File: src/rtl/pipe_ctrl_pkg.sv
// Shared types and constants for the pipeline stall controller.
// Latency: n/a (types only).
// Backpressure: n/a (types only).
package pipe_ctrl_pkg;

    typedef enum logic [1:0] {
        RUN     = 2'd0,
        LDSTALL = 2'd1,
        DRAIN   = 2'd2,
        HALTED  = 2'd3
    } state_e;

    // A halt must let the three older instructions in EX, MEM and WB retire.
    localparam int DRAIN_CYCLES   = 3;
    // The 2-bit stall down-counter limits how many bubbles one load can request.
    localparam int LOAD_STALL_MAX = 3;

endpackage

File: src/rtl/sat_counter.sv
// Saturating up-counter: counts enabled cycles and sticks at all-ones.
// Latency: count reflects increments up to the previous clock edge.
// Backpressure: none; inc_en is sampled every cycle.
//
// Ports: clk, rst_n (async clear), inc_en (count this cycle), count (value).
module sat_counter #(
    parameter int W = 16
) (
    input  logic         clk,
    input  logic         rst_n,
    input  logic         inc_en,
    output logic [W-1:0] count
);

    logic [W-1:0] count_q;
    logic [W-1:0] count_d;

    always_comb begin
        count_d = count_q;
        if (inc_en && (count_q != {W{1'b1}})) begin
            count_d = count_q + 1'b1;
        end
    end

    always_ff @(posedge clk or negedge rst_n) begin
        if (!rst_n) begin
            count_q <= '0;
        end else begin
            count_q <= count_d;
        end
    end

    assign count = count_q;

endmodule

File: src/rtl/pipeline_stall_ctrl.sv
// Pipeline sequencer: load-use stalls, branch flush, halt drain, memory freeze.
// Latency: enables are combinational from state and inputs; state updates next edge.
// Backpressure: mem_busy freezes every register and holds the sequencer state.
//
// Ports: hazard_i / branch_taken_EX / halt_ID / mem_busy in; PC, IF/ID and
// downstream pipe enables, IF/ID flush, ID/EX bubble, sticky halted and a
// saturating stall-cycle counter out.
module pipeline_stall_ctrl
    import pipe_ctrl_pkg::*;
#(
    parameter int LOAD_STALL_CYCLES = 1,
    parameter int STALL_CNT_W       = 16
) (
    input  logic                   clk,
    input  logic                   rst_n,
    input  logic                   hazard_i,
    input  logic                   branch_taken_EX,
    input  logic                   halt_ID,
    input  logic                   mem_busy,
    output logic                   pc_write_en,
    output logic                   ifid_write_en,
    output logic                   ifid_flush,
    output logic                   idex_bubble,
    output logic                   pipe_write_en,
    output logic                   halted,
    output logic [STALL_CNT_W-1:0] stall_cycles
);

    // Out-of-range settings are clamped into what the 2-bit counter can hold.
    localparam int LS_EFF = (LOAD_STALL_CYCLES < 1)              ? 1 :
                            (LOAD_STALL_CYCLES > LOAD_STALL_MAX) ? LOAD_STALL_MAX :
                                                                   LOAD_STALL_CYCLES;
    // The hazard cycle in RUN is the first bubble, so LDSTALL covers the rest.
    localparam logic [1:0] LS_CNT_INIT    = 2'(LS_EFF - 1);
    localparam logic [1:0] DRAIN_CNT_INIT = 2'(DRAIN_CYCLES);

    state_e     state_q, state_d;
    logic [1:0] cnt_q, cnt_d;

    logic pc_we, ifid_we, flush, bubble, pipe_we, halt_st;
    logic stall_inc;

    always_comb begin
        state_d = state_q;
        cnt_d   = cnt_q;
        pc_we   = 1'b0;
        ifid_we = 1'b0;
        flush   = 1'b0;
        bubble  = 1'b0;
        pipe_we = 1'b0;
        halt_st = 1'b0;

        if (state_q == HALTED) begin
            halt_st = 1'b1;
        end else if (mem_busy) begin
            // Freeze: every enable low, state and counter hold.
        end else begin
            case (state_q)
                RUN: begin
                    if (branch_taken_EX) begin
                        // Younger hazard/halt are on the wrong path and are dropped.
                        pc_we   = 1'b1;
                        ifid_we = 1'b1;
                        flush   = 1'b1;
                        bubble  = 1'b1;
                        pipe_we = 1'b1;
                    end else if (hazard_i) begin
                        bubble  = 1'b1;
                        pipe_we = 1'b1;
                        if (LS_EFF > 1) begin
                            state_d = LDSTALL;
                            cnt_d   = LS_CNT_INIT;
                        end
                    end else if (halt_ID) begin
                        bubble  = 1'b1;
                        pipe_we = 1'b1;
                        state_d = DRAIN;
                        cnt_d   = DRAIN_CNT_INIT;
                    end else begin
                        pc_we   = 1'b1;
                        ifid_we = 1'b1;
                        pipe_we = 1'b1;
                    end
                end
                LDSTALL: begin
                    if (branch_taken_EX) begin
                        pc_we   = 1'b1;
                        ifid_we = 1'b1;
                        flush   = 1'b1;
                        bubble  = 1'b1;
                        pipe_we = 1'b1;
                        state_d = RUN;
                        cnt_d   = 2'd0;
                    end else begin
                        bubble  = 1'b1;
                        pipe_we = 1'b1;
                        cnt_d   = cnt_q - 2'd1;
                        if (cnt_q == 2'd1) begin
                            state_d = RUN;
                        end
                    end
                end
                DRAIN: begin
                    // EX only holds bubbles here, so branch/hazard cannot be real.
                    bubble  = 1'b1;
                    pipe_we = 1'b1;
                    cnt_d   = cnt_q - 2'd1;
                    if (cnt_q == 2'd1) begin
                        state_d = HALTED;
                    end
                end
                default: begin
                end
            endcase
        end
    end

    always_ff @(posedge clk or negedge rst_n) begin
        if (!rst_n) begin
            state_q <= RUN;
            cnt_q   <= 2'd0;
        end else begin
            state_q <= state_d;
            cnt_q   <= cnt_d;
        end
    end

    // Outputs are forced low for as long as reset is held, not only after an edge.
    assign pc_write_en   = rst_n & pc_we;
    assign ifid_write_en = rst_n & ifid_we;
    assign ifid_flush    = rst_n & flush;
    assign idex_bubble   = rst_n & bubble;
    assign pipe_write_en = rst_n & pipe_we;
    assign halted        = rst_n & halt_st;

    // Frozen cycles count as stalls; time spent halted does not.
    assign stall_inc = ~pc_we & (state_q != HALTED);

    sat_counter #(
        .W (STALL_CNT_W)
    ) u_stall_cnt (
        .clk    (clk),
        .rst_n  (rst_n),
        .inc_en (stall_inc),
        .count  (stall_cycles)
    );

endmodule

File: config.mk
export PLATFORM = asap7
export DESIGN_NAME = pipeline_stall_ctrl
export DESIGN_NICKNAME = d
export VERILOG_FILES = /design/src/rtl/pipe_ctrl_pkg.sv /design/src/rtl/sat_counter.sv /design/src/rtl/pipeline_stall_ctrl.sv
export SDC_FILE = /design/constraint.sdc
export NUM_CORES = 1
export LEC_CHECK = 0
export BUFFER_PORTS_ARGS = -buffer_cell BUFx2_ASAP7_75t_R
export CAP_MARGIN = 10
export CORE_ASPECT_RATIO = 0.7
export CORE_UTILIZATION = 53
export CORNER = BC
export CTS_CLUSTER_SIZE = 25
export DETAILED_ROUTE_END_ITERATION = 8
export PLACE_DENSITY = 0.79
export SLEW_MARGIN = 25
export SYNTH_ARGS = -nofsm -noshare
export SYNTH_HDL_FRONTEND = slang
export SYNTH_SLANG_ARGS = --single-unit
File: constraint.sdc
# times in ps, capacitances in fF
create_clock -name clk -period 330 [get_ports clk]
set_input_delay 49.5 -clock clk [delete_from_list [all_inputs] [get_ports clk]]
set_output_delay 49.5 -clock clk [all_outputs]
set_load 1 [all_outputs]
# ---- Word level (Yosys, flattened, before mapping)
# Cells that the tools add are included.
dict set report totals {
  regBits 20
  word_cells 65
  input_bits 6
  out_inout_bits 22
}
dict set report classes {
  reduce_logical 8
  bitwise 9
  add_sub_neg 2
  n_mux 32
  eq_ne 11
}
# operator count
set ops {}
lappend ops {{2-to-1 mux 2 bit} 10}
lappend ops {{2-to-1 mux 1 bit} 18}
lappend ops {{adder 16 x 1 -> 16 bit, second input constant} 1}
lappend ops {{inequality test 16 bit, second input constant} 1}
lappend ops {{one-hot mux 2 bit (3 select lines)} 2}
lappend ops {{inequality test 2 bit, second input constant} 5}
lappend ops {{AND reduction 8 bit} 1}
lappend ops {{bitwise AND 1 bit} 6}
lappend ops {{AND reduction 6 bit} 1}
lappend ops {{equality test 2 x 1 -> 1 bit, second input constant} 2}
lappend ops {{equality test 2 bit, second input constant} 2}
lappend ops {{one-hot mux 1 bit (2 select lines)} 2}
lappend ops {{OR reduction 2 bit} 2}
lappend ops {{inequality test 3 bit, second input constant} 1}
lappend ops {{NOT 1 bit} 3}
lappend ops {{nonzero test 3 bit} 1}
lappend ops {{OR reduction 3 bit} 1}
lappend ops {{logical NOT 2 bit} 1}
lappend ops {{subtractor 2 x 1 -> 2 bit, second input constant} 1}
lappend ops {{logical AND 1 bit} 1}

# ---- Longest topological paths before layout
# Gate-level depths: netlist (run 1).
dict set report logic_depth {
  depth_word 9
  mapped_depth 6
  ltp_nobuf 5
}

# ---- Cells and area by module
# From an unflattened synthesis (run 1), not the netlist that was laid out.
dict set report hier_totals {
  hier_cells 124
  hier_area_um2 17.321
}
# mod cells_per_inst area_each_um2 seq_area_each_um2 instances
set modules_own_cells {}
lappend modules_own_cells {sat_counter 81 12.058 6.065 1}
lappend modules_own_cells {pipeline_stall_ctrl 43 5.263 1.516 1}

# ---- Least setup slack after synthesis (run 1)
# OpenSTA, ideal clock, no wires.
dict set report synth_timing {
  path_kind {reg2reg}
  start {register u_stall_cnt.count_q[0] (netlist: u_stall_cnt.count[0])}
  end {register u_stall_cnt.count_q[14] (netlist: u_stall_cnt.count[14])}
  t_arrival_ps 201.3
  setup_time_ps 15.2
  stages_incl_launch_ff 7
  required_time_ps 314.8
  path_slack_ps 113.5
  n_path_buf 1
  path_cell_list {DFFASRHQNx1 -> OR4x1 -> OR3x1 -> BUFx6f -> OR4x1 -> OR5x1 -> XNOR2x1}
}
dict set report synth_between {
  elab_chain_cells 2
  word_cells_on_any_way 3
  cone_classes {add/sub (1); eq/ne (1); reduce/logical (1)}
}
# item line_no
set synth_lines {}
lappend synth_lines {{start, declared} sat_counter.sv:15} ;# logic [W-1:0] count_q;
lappend synth_lines {{start signal, assigned} sat_counter.sv:29} ;# count_q <= count_d;
lappend synth_lines {{branches (longest 2 deep; another with adder 16 x 1 -> 16 bit)} n/a}
# Parallel ways; which one is timed is not known.
# A chain may end at the register's enable or synchronous reset.

# ---- Worst setup path in the final report (run 1)
# Ends and elaborated chain as after synthesis.

==> flow_summary.json, run 1 <==
{
  "dieArea_um2": 59.2,
  "critPathMostFrequentCell": "OR4x1",
  "drtPass1Iterations": 2,
  "status": "complete, no violations",
  "cp-endpoint": "u_stall_cnt.count[14]",
  "hold_slack_ps": 22.2,
  "gp_congestion": 0.504,
  "gr-total-overflow": 0,
  "min_period_ps": 233,
  "cts_made_buffers": 3,
  "r2r-start": "u_stall_cnt.count[0]",
  "synthArstFlopShare_pct": 100,
  "cp-start-kind": "flip-flop",
  "path_cells": "OR4x1 -> OR3x1 -> OR4x1 -> OR5x1 -> XNOR2x1",
  "finalHoldViolCount": 0,
  "vdd_drop_max_v": 0.00376,
  "critPathMaxFanout": 9,
  "grt_pass1_wl_um": 488,
  "fin_crit_sh_pct": 70.7,
  "layout.nets": 173,
  "yosysTopAreaCell": "DFFASRHQNx1",
  "crit_slowest_cell": "DFFASRHQNx1",
  "r2r_slack_ps": 97,
  "fmax_ghz": 4.29,
  "relSlewSlack_pct": 73.5,
  "cts_max_level": 1,
  "drcViolationCount": 0,
  "synth.distinct_cells": 23,
  "cts_hold_buffers": 0,
  "clock_sinks": 20,
  "rows": 17,
  "r2r-end": "u_stall_cnt.count[14]",
  "routedWlPerCell_um": 1.52,
  "arrival_ps": 255,
  "yosys-top-cells-area": "DFFASRHQNx1, XNOR2x2, OR4x1",
  "grt_max_degree": 25,
  "routed_wl_um": 303,
  "synth_common_cells": "INVx1, DFFASRHQNx1, XNOR2x2, OR4x1, OR3x1",
  "core_um2": 31.0,
  "worst-slew-pin-transition_ps": 84.6,
  "synth.avg_cell_area_um2": 0.141,
  "required_ps": 351,
  "drive_gt1_share_pct": 31.5,
  "finalSetupTns_ps": 0,
  "reg2reg_depth": 5,
  "port_buffers": 27,
  "cellLeakagePower_nw": 10.4,
  "track_usage_pct": 6.54,
  "clkTransAtPathRegs_ps": 23,
  "synth_area_um2": 17.1,
  "ant_nets": 0,
  "critical_path.startpoint": "u_stall_cnt.count[0]",
  "yosysWarnings": 1,
  "area_delta_synth_final_pct": 20.9,
  "cts_buffer_depth": 2,
  "first_global_vias": 1164,
  "via_count": 1237,
  "fillers": 180,
  "avgViaCountPerCell": 6.22,
  "cts_root_buffer": "BUFx2",
  "slowest_delay_ps": 59,
  "io_pins": 28,
  "grt_setup_unrepaired": "false",
  "start_util_pct": 55.1,
  "hpwlAfterDp_um": 239,
  "ys_ff_latch": 20,
  "ctsResizeCount": 0,
  "cts_tree": "done",
  "hp-class": "primary input to async pin",
  "drtIter0Drc": 43,
  "ys_seq_area_share_pct": 44.4,
  "insertion_delay_ps": 34,
  "die_y_um": 6.75,
  "fp.dieW_um": 8.78,
  "setup_viol": 0,
  "utilization_pct": 66.6,
  "crit_path_end_kind": "flip-flop",
  "worstSetupPathType": "flip-flop to flip-flop",
  "fin_skew_ps": 2.83,
  "powerDensity_nw_per_um2": 19000,
  "syn_inst": 121,
  "synth_ff_type": "DFFASRHQNx1",
  "postCtsSetupBuffers": 0,
  "drv_cap": 0,
  "drv_slew": 0,
  "yosysTopAreaCellShare_pct": 44.4,
  "diodes": 0,
  "yosysMostFrequentCell": "INVx1"
}
==> state kept, by name (all words and copies together) (netlist names) <==
register,cells
state_q,2
cnt_q,2
u_stall_cnt.count,16
==> layout by cell type (no fill, tap or decap), drive strengths merged, types with 5 or more instances in the layout <==
| cell type | n |
|---|---|
| NOR2 | 5 |
| NAND2 | 6 |
| INV | 21 |
| XNOR2 | 13 |
| OR5 | 5 |
| OR4 | 10 |
| BUF | 30 |
| AO21 | 8 |
| OR3 | 9 |
| TIEHI | 20 |
| DFFASRHQN | 20 |
==> worst min-delay path by stage <==
stage	from	end	slack, ps	cells after the start
after floorplan	rst_n	cnt_q[0]	33	0
after global placement	u_stall_cnt.count[15]	u_stall_cnt.count[15]	43	1
after detailed placement	u_stall_cnt.count[15]	u_stall_cnt.count[15]	44	1
after CTS	rst_n	u_stall_cnt.count[15]	24	1
after global routing	rst_n	u_stall_cnt.count[5]	23	1
final	rst_n	u_stall_cnt.count[14]	22	1
==> layout make-up <==
type | count | area, um^2 | area share, %
multi-input combinational | 74 | 8.08 | 39.2
inverter | 21 | 0.919 | 4.45
clock buffer | 3 | 0.219 | 1.06
tie | 20 | 0.875 | 4.24
sequential | 20 | 7.58 | 36.7
timing repair buffer | 27 | 1.97 | 9.54
tap | 34 | 0.991 | 4.81
==> worst max-delay path: cells and delay by family (launching register included) <==
family | cells | cell delay (ps)
DFF | 1 | 59
and+or+nand+nor | 4 | 151
xor gates and xnor gates | 1 | 10
==> per-stage QoR <==
| step | instance area [um^2] | instances | power [mW] | worst slack, ps |
|---|---|---|---|---|
| after floorplan | 17.9 | 140 | 0.314 | 114 |
| after global placement | 20.4 | 196 | 0.352 | 106 |
| after detailed placement | 20.4 | 196 | 0.356 | 102 |
| after CTS | 20.6 | 199 | 0.393 | 97.3 |
| after global routing | 20.6 | 199 | 0.405 | 91.1 |
| final | 20.6 | 199 | 0.392 | 96.6 |
==> routing by layer <==
layer | global-route usage, % | routed length, um
M2 | 13.9 | 113
M3 | 12.9 | 141
M4 | 3.12 | 31
M5 | 2.28 | 15
M6 | 0 | 0
M7 | 0 | 0
==> power breakdown <==
group | internal, mW | switching (mW)
registers | 0.132 | 0.0375
clock network | 0.0125 | 0.0261
logic | 0.101 | 0.0823
==> logic make-up after synthesis <==
kind of cell / synth area share, %
xor gates and xnor gates: 13.3
and+or+nand+nor: 25.9
AOI/OAI and AO/OA: 8.12
other: 0.256
DFF: 44.4
buffers and inverters: 7.95
No activity file was read; power rests on OpenSTA's default activity.
==> inputs of run 2 (changes only) <==
CORE_UTILIZATION = 49   (was 53)
PLACE_DENSITY = 0.77   (was 0.79)
clock period = 210 ps   (was 330 ps; I/O delays follow)
==> flow_summary.json, run 2 (same netlist as run 1, synthesis figures left out) <==
{
  "status": "complete, no violations",
  "min_period_ps": 206,
  "final_common_cell": "BUFx2",
  "powerDensity_nw_per_um2": 30000,
  "fillers": 184,
  "cts_made_buffers": 3,
  "use_m4_pct": 3.10,
  "combPwrFrac_pct": 53.0,
  "grtUsagem3_pct": 11.0,
  "grt_pass1_wl_um": 519,
  "setup_viol": 0,
  "m2_usage_pct": 16.0,
  "crit_family": "simple AND/OR/NAND/NOR gates",
  "critPathMostFrequentCell": "OR5x1",
  "first_global_vias": 1165,
  "vdd_drop_max_v": 0.00602,
  "drv_slew": 0,
  "crit_buf_inv": 0,
  "drive_gt1_share_pct": 36.7,
  "via_count": 1266,
  "postPlaceCellArea_um2": 21.2,
  "p_seq_share_pct": 37.6,
  "rows": 17,
  "final_area_um2": 21.7,
  "top_usage_layer": "M2",
  "power_frac_clock_pct": 9.4,
  "path_cells": "OR4x1 -> OR5x1 -> NOR2x1 -> OR5x1 -> XNOR2x2",
  "cellLeakagePower_nw": 11.4,
  "worst-slew-pin-transition_ps": 85.3,
  "diodes": 0,
  "dieArea_um2": 62.8,
  "layout.cells.non_filler": 211,
  "multi_input_area_um2": 8.09,
  "crit_path_end_kind": "flip-flop",
  "ant_nets": 0,
  "cts_buffer_depth": 2,
  "fp.dieW_um": 9.05,
  "clkTransAtPathRegs_ps": 23,
  "clock_sinks": 20,
  "drtPass1Iterations": 2,
  "cp-start-kind": "flip-flop",
  "required_ps": 234,
  "port_buffers": 27,
  "io_pins": 28,
  "fin_skew_ps": 2.47,
  "cts_tree": "done",
  "layout.nets": 185,
  "fmax_ghz": 4.86,
  "drv_cap": 0,
  "gr-total-overflow": 0,
  "swShare_pct": 36.4,
  "hpwlAfterDp_um": 256,
  "die_y_um": 6.94,
  "dp_cells": 205,
  "regArea_um2": 7.58,
  "p_int_mw": 0.414,
  "critPathMaxFanout": 7,
  "track_usage_pct": 6.50,
  "fin_crit_sh_pct": 98.1,
  "insertion_delay_ps": 34,
  "slowest_delay_ps": 49,
  "area_delta_synth_final_pct": 27.1,
  "relSlewSlack_pct": 73.3,
  "crit_slowest_cell": "DFFASRHQNx1",
  "cts_root_buffer": "BUFx2",
  "avgViaCountPerCell": 6.00,
  "largest_reg_flops": 16,
  "finalHoldViolCount": 0,
  "drcViolationCount": 0,
  "grt_max_degree": 17,
  "drtIter0Drc": 32,
  "final_cell_mix": "BUFx2, INVx1, DFFASRHQNx1, TIEHIx1",
  "switchingPower_mw": 0.236,
  "cts_max_level": 1,
  "arrival_ps": 229,
  "core_um2": 32.2,
  "routed_wl_um": 315,
  "gp_congestion": 0.503,
  "hp-class": "primary input to async pin",
  "start_util_pct": 52.9,
  "worstSetupPathType": "flip-flop to flip-flop",
  "routedWlPerCell_um": 1.49
}
-- run 2: routing by layer --
metal | up-vias | wire length, um
M1 | 491 | -
M3 | 86 | 136
M7 | - | 0
M2 | 668 | 126
M5 | 0 | 15
M6 | 0 | 0
M4 | 21 | 36
-- run 2: layout make-up --
cell class,instances,share of cell area (%)
Sequential cell,20,35.0
Multi-Input combinational cell,74,37.3
Timing Repair Buffer,39,13.9
Inverter,21,4.24
Tie cell,20,4.03
Clock buffer,3,1.01
Tap cell,34,4.57
-- run 2: through the flow --
stage,hold slack (ps),setup TNS [ps],util [%],total power [mW],worst slack (ps)
6_report,3.36,0,67.3,0.650,4.05
3_3_place_gp,36.8,0,65.8,0.580,9.21
5_1_grt,2.89,-0.184,67.3,0.674,-0.184
4_1_cts,2.76,0,66.7,0.645,3.72
3_5_place_dp,36.7,0,65.8,0.584,5.63
2_1_floorplan,14.6,-4.07,-,0.493,-4.07
-- run 2: timing repair --
action,4_1_cts,5_1_grt
setup buffers,0,2
endpoints found under the setup margin,0,5
hold endpoints to repair,4,0
hold buffers,1,0
gates resized for setup,0,1
-- run 2: final timing paths --
path                                       start                    end  slack [ps]  cells after the start
max                         u_stall_cnt.count[9]   u_stall_cnt.count[3]           4                      5
min                                        rst_n   u_stall_cnt.count[8]           3                      2
max reg2reg                 u_stall_cnt.count[9]   u_stall_cnt.count[3]           4                      5
min reg2reg                u_stall_cnt.count[15]  u_stall_cnt.count[15]          45                      1
max in group asynchronous                  rst_n   u_stall_cnt.count[7]         164                      3
min in group clk                        mem_busy             state_q[0]          24                      4
-- run 2: power groups by stage --
stage          Combinational (mW)  Sequential [mW]  Clock (mW)
2_1_floorplan               0.242            0.251           0
3_5_place_dp                0.334            0.250           0
6_report                    0.345            0.245      0.0610
5_1_grt                     0.360            0.248      0.0658
3_3_place_gp                0.330            0.249           0
4_1_cts                     0.336            0.246      0.0626
==> inputs of run 3 (changes only) <==
BUFFER_PORTS_ARGS = -buffer_cell BUFx3_ASAP7_75t_R   (was -buffer_cell BUFx2_ASAP7_75t_R)
CTS_CLUSTER_SIZE = 24   (was 25)
PLACE_DENSITY = 0.76   (was 0.77)
SYNTH_HIERARCHICAL = 1   (was not set)
SYNTH_MINIMUM_KEEP_SIZE = 0   (was not set)
==> flow_summary.json, run 3 <==
{
  "syn_inst": 124,
  "yosysMostFrequentCell": "INVx1",
  "synth_common_cells": "INVx1, DFFASRHQNx1, OR3x1, AND2x2, OR4x1",
  "insertion_delay_ps": 35,
  "first_global_vias": 1294,
  "yosys-top-cells-area": "DFFASRHQNx1, INVx1, XNOR2x2",
  "ys_ff_latch": 20,
  "track_usage_pct": 7.07,
  "area_delta_synth_final_pct": 33.6,
  "cellLeakagePower_nw": 16.0,
  "hpwlAfterDp_um": 261,
  "synth.avg_cell_area_um2": 0.140,
  "setup_viol": 0,
  "yosysWarnings": 33,
  "clkTransAtPathRegs_ps": 26,
  "start_util_pct": 50.4,
  "worstSetupPathType": "flip-flop to flip-flop",
  "layout.nets": 196,
  "yosysTopAreaCell": "DFFASRHQNx1",
  "fp.dieW_um": 9.11,
  "cts_buffer_depth": 2,
  "status": "complete, no violations",
  "fin_crit_sh_pct": 97.4,
  "required_ps": 231,
  "grt_max_degree": 15,
  "ant_nets": 0,
  "final_cell_mix": "BUFx3, INVx1, DFFASRHQNx1, TIEHIx1, OR3x1",
  "rows": 18,
  "fin_skew_ps": 3.30,
  "synth_area_um2": 17.3,
  "yosysTopAreaCellShare_pct": 43.8,
  "min_period_ps": 205,
  "utilization_pct": 67.3,
  "dieArea_um2": 63.5,
  "die_y_um": 6.97,
  "drtIter0Drc": 42,
  "powerDensity_nw_per_um2": 9160,
  "crit_path_end_kind": "flip-flop",
  "clock_sinks": 20,
  "drtPass1Iterations": 3,
  "fmax_ghz": 4.89,
  "r2r_slack_ps": 5,
  "p_total_mw": 0.212,
  "worst-slew-pin-transition_ps": 38.5,
  "largest_reg_flops": 16,
  "synth.distinct_cells": 30,
  "cts_tree": "done",
  "via_count": 1342,
  "avgViaCountPerCell": 5.96,
  "gr-total-overflow": 0,
  "final_common_cell": "BUFx3",
  "drv_cap": 0,
  "core_um2": 34.4,
  "synthArstFlopShare_pct": 100,
  "hold_slack_ps": 11.0,
  "routed_wl_um": 334,
  "hp-class": "primary input to async pin",
  "synth_ff_type": "DFFASRHQNx1",
  "relSlewSlack_pct": 88.0,
  "drcViolationCount": 0,
  "cts_max_level": 1,
  "port_buffers": 27,
  "cp-start-kind": "flip-flop",
  "diodes": 0,
  "drive_gt1_share_pct": 42.3,
  "io_pins": 28,
  "fillers": 197,
  "ys_seq_area_share_pct": 43.8,
  "critPathMaxFanout": 5,
  "arrival_ps": 226,
  "drv_slew": 0,
  "cts_made_buffers": 3,
  "finalHoldViolCount": 0,
  "grt_pass1_wl_um": 576,
  "routedWlPerCell_um": 1.48,
  "vdd_drop_max_v": 0.00272,
  "cts_root_buffer": "BUFx2",
  "gp_congestion": 0.517
}
[run 3: metal layers]
layer | wire [um] | track usage, % | share of wire (%)
M7 | 0 | 0 | 0
M6 | 0 | 0 | 0
M5 | 11 | 1.56 | 3.3
M4 | 29 | 3.51 | 8.7
M3 | 164 | 13.4 | 49
M2 | 128 | 16.3 | 38
[run 3: final timing paths]
kind | start | endpoint | cells past startpoint
setup / recovery | state_q[0] | u_stall_cnt/count[14] | 8
hold / removal | rst_n | cnt_q[0] | 3
setup reg to reg | state_q[0] | u_stall_cnt/count[14] | 8
hold reg to reg | u_stall_cnt/count[15] | u_stall_cnt/count[15] | 1
max in group asynchronous | rst_n | u_stall_cnt/count[12] | 4
min in group clk | branch_taken_EX | cnt_q[0] | 3
[run 3: per-stage QoR]
step | setup TNS [ps] | area [um^2] | instances | worst slack [ps]
CTS | 0 | 22.9 | 222 | 4.55
global placement | 0 | 22.0 | 212 | 11.1
finish | 0 | 23.1 | 225 | 5.43
global route | -0.411 | 23.1 | 225 | -0.411
detailed placement | 0 | 22.0 | 212 | 6.03
floorplan | 0 | 18.1 | 142 | 1.78
[run 3: cell families (layout without fill, tap and decap cells)]
| group | after synthesis | in the layout | share of synthesized area [%] |
|---|---|---|---|
| xor+xnor | 8 | 8 | 7.58 |
| compound gates | 22 | 22 | 14.6 |
| simple gates | 42 | 42 | 23.4 |
| flops | 20 | 20 | 43.8 |
| buf+inv | 30 | 77 | 10.2 |
| other cells | 2 | 20 | 0.505 |
[run 3: repair_timing]
action	in CTS	in global routing
gates resized for setup	0	1
endpoints found under the hold margin	7	0
setup buffers	3	3
setup endpoints to repair	1	2
pin swaps	0	1
hold buffers	3	0
[run 3: area by class of cell]
cell class / count / area, um^2 / area share, %
clock buffers: 4 / 0.394 / 1.70
inverters: 25 / 1.14 / 4.91
multi-input cells: 72 / 7.89 / 34.1
flip-flops and latches: 20 / 7.58 / 32.8
well taps: 36 / 1.05 / 4.54
tie cells: 20 / 0.875 / 3.78
repair buffers: 48 / 4.21 / 18.2
[run 3: worst max-delay path, cell delays in order, from the launching register on]
cell and delay [ps]:
DFFASRHQNx1 49, BUFx3 20, BUFx3 15, NOR2x2 8, NOR2x1 13, INVx2 10
OR4x1 34, OR4x1 32, XNOR2x1 10
[run 3: where the power goes]
part / switching [mW] / internal, mW
clock: 0.0449 / 0.0408
combinational: 0.0102 / 0.00560
sequential: 0 / 0.110
total: 0.0550 / 0.157
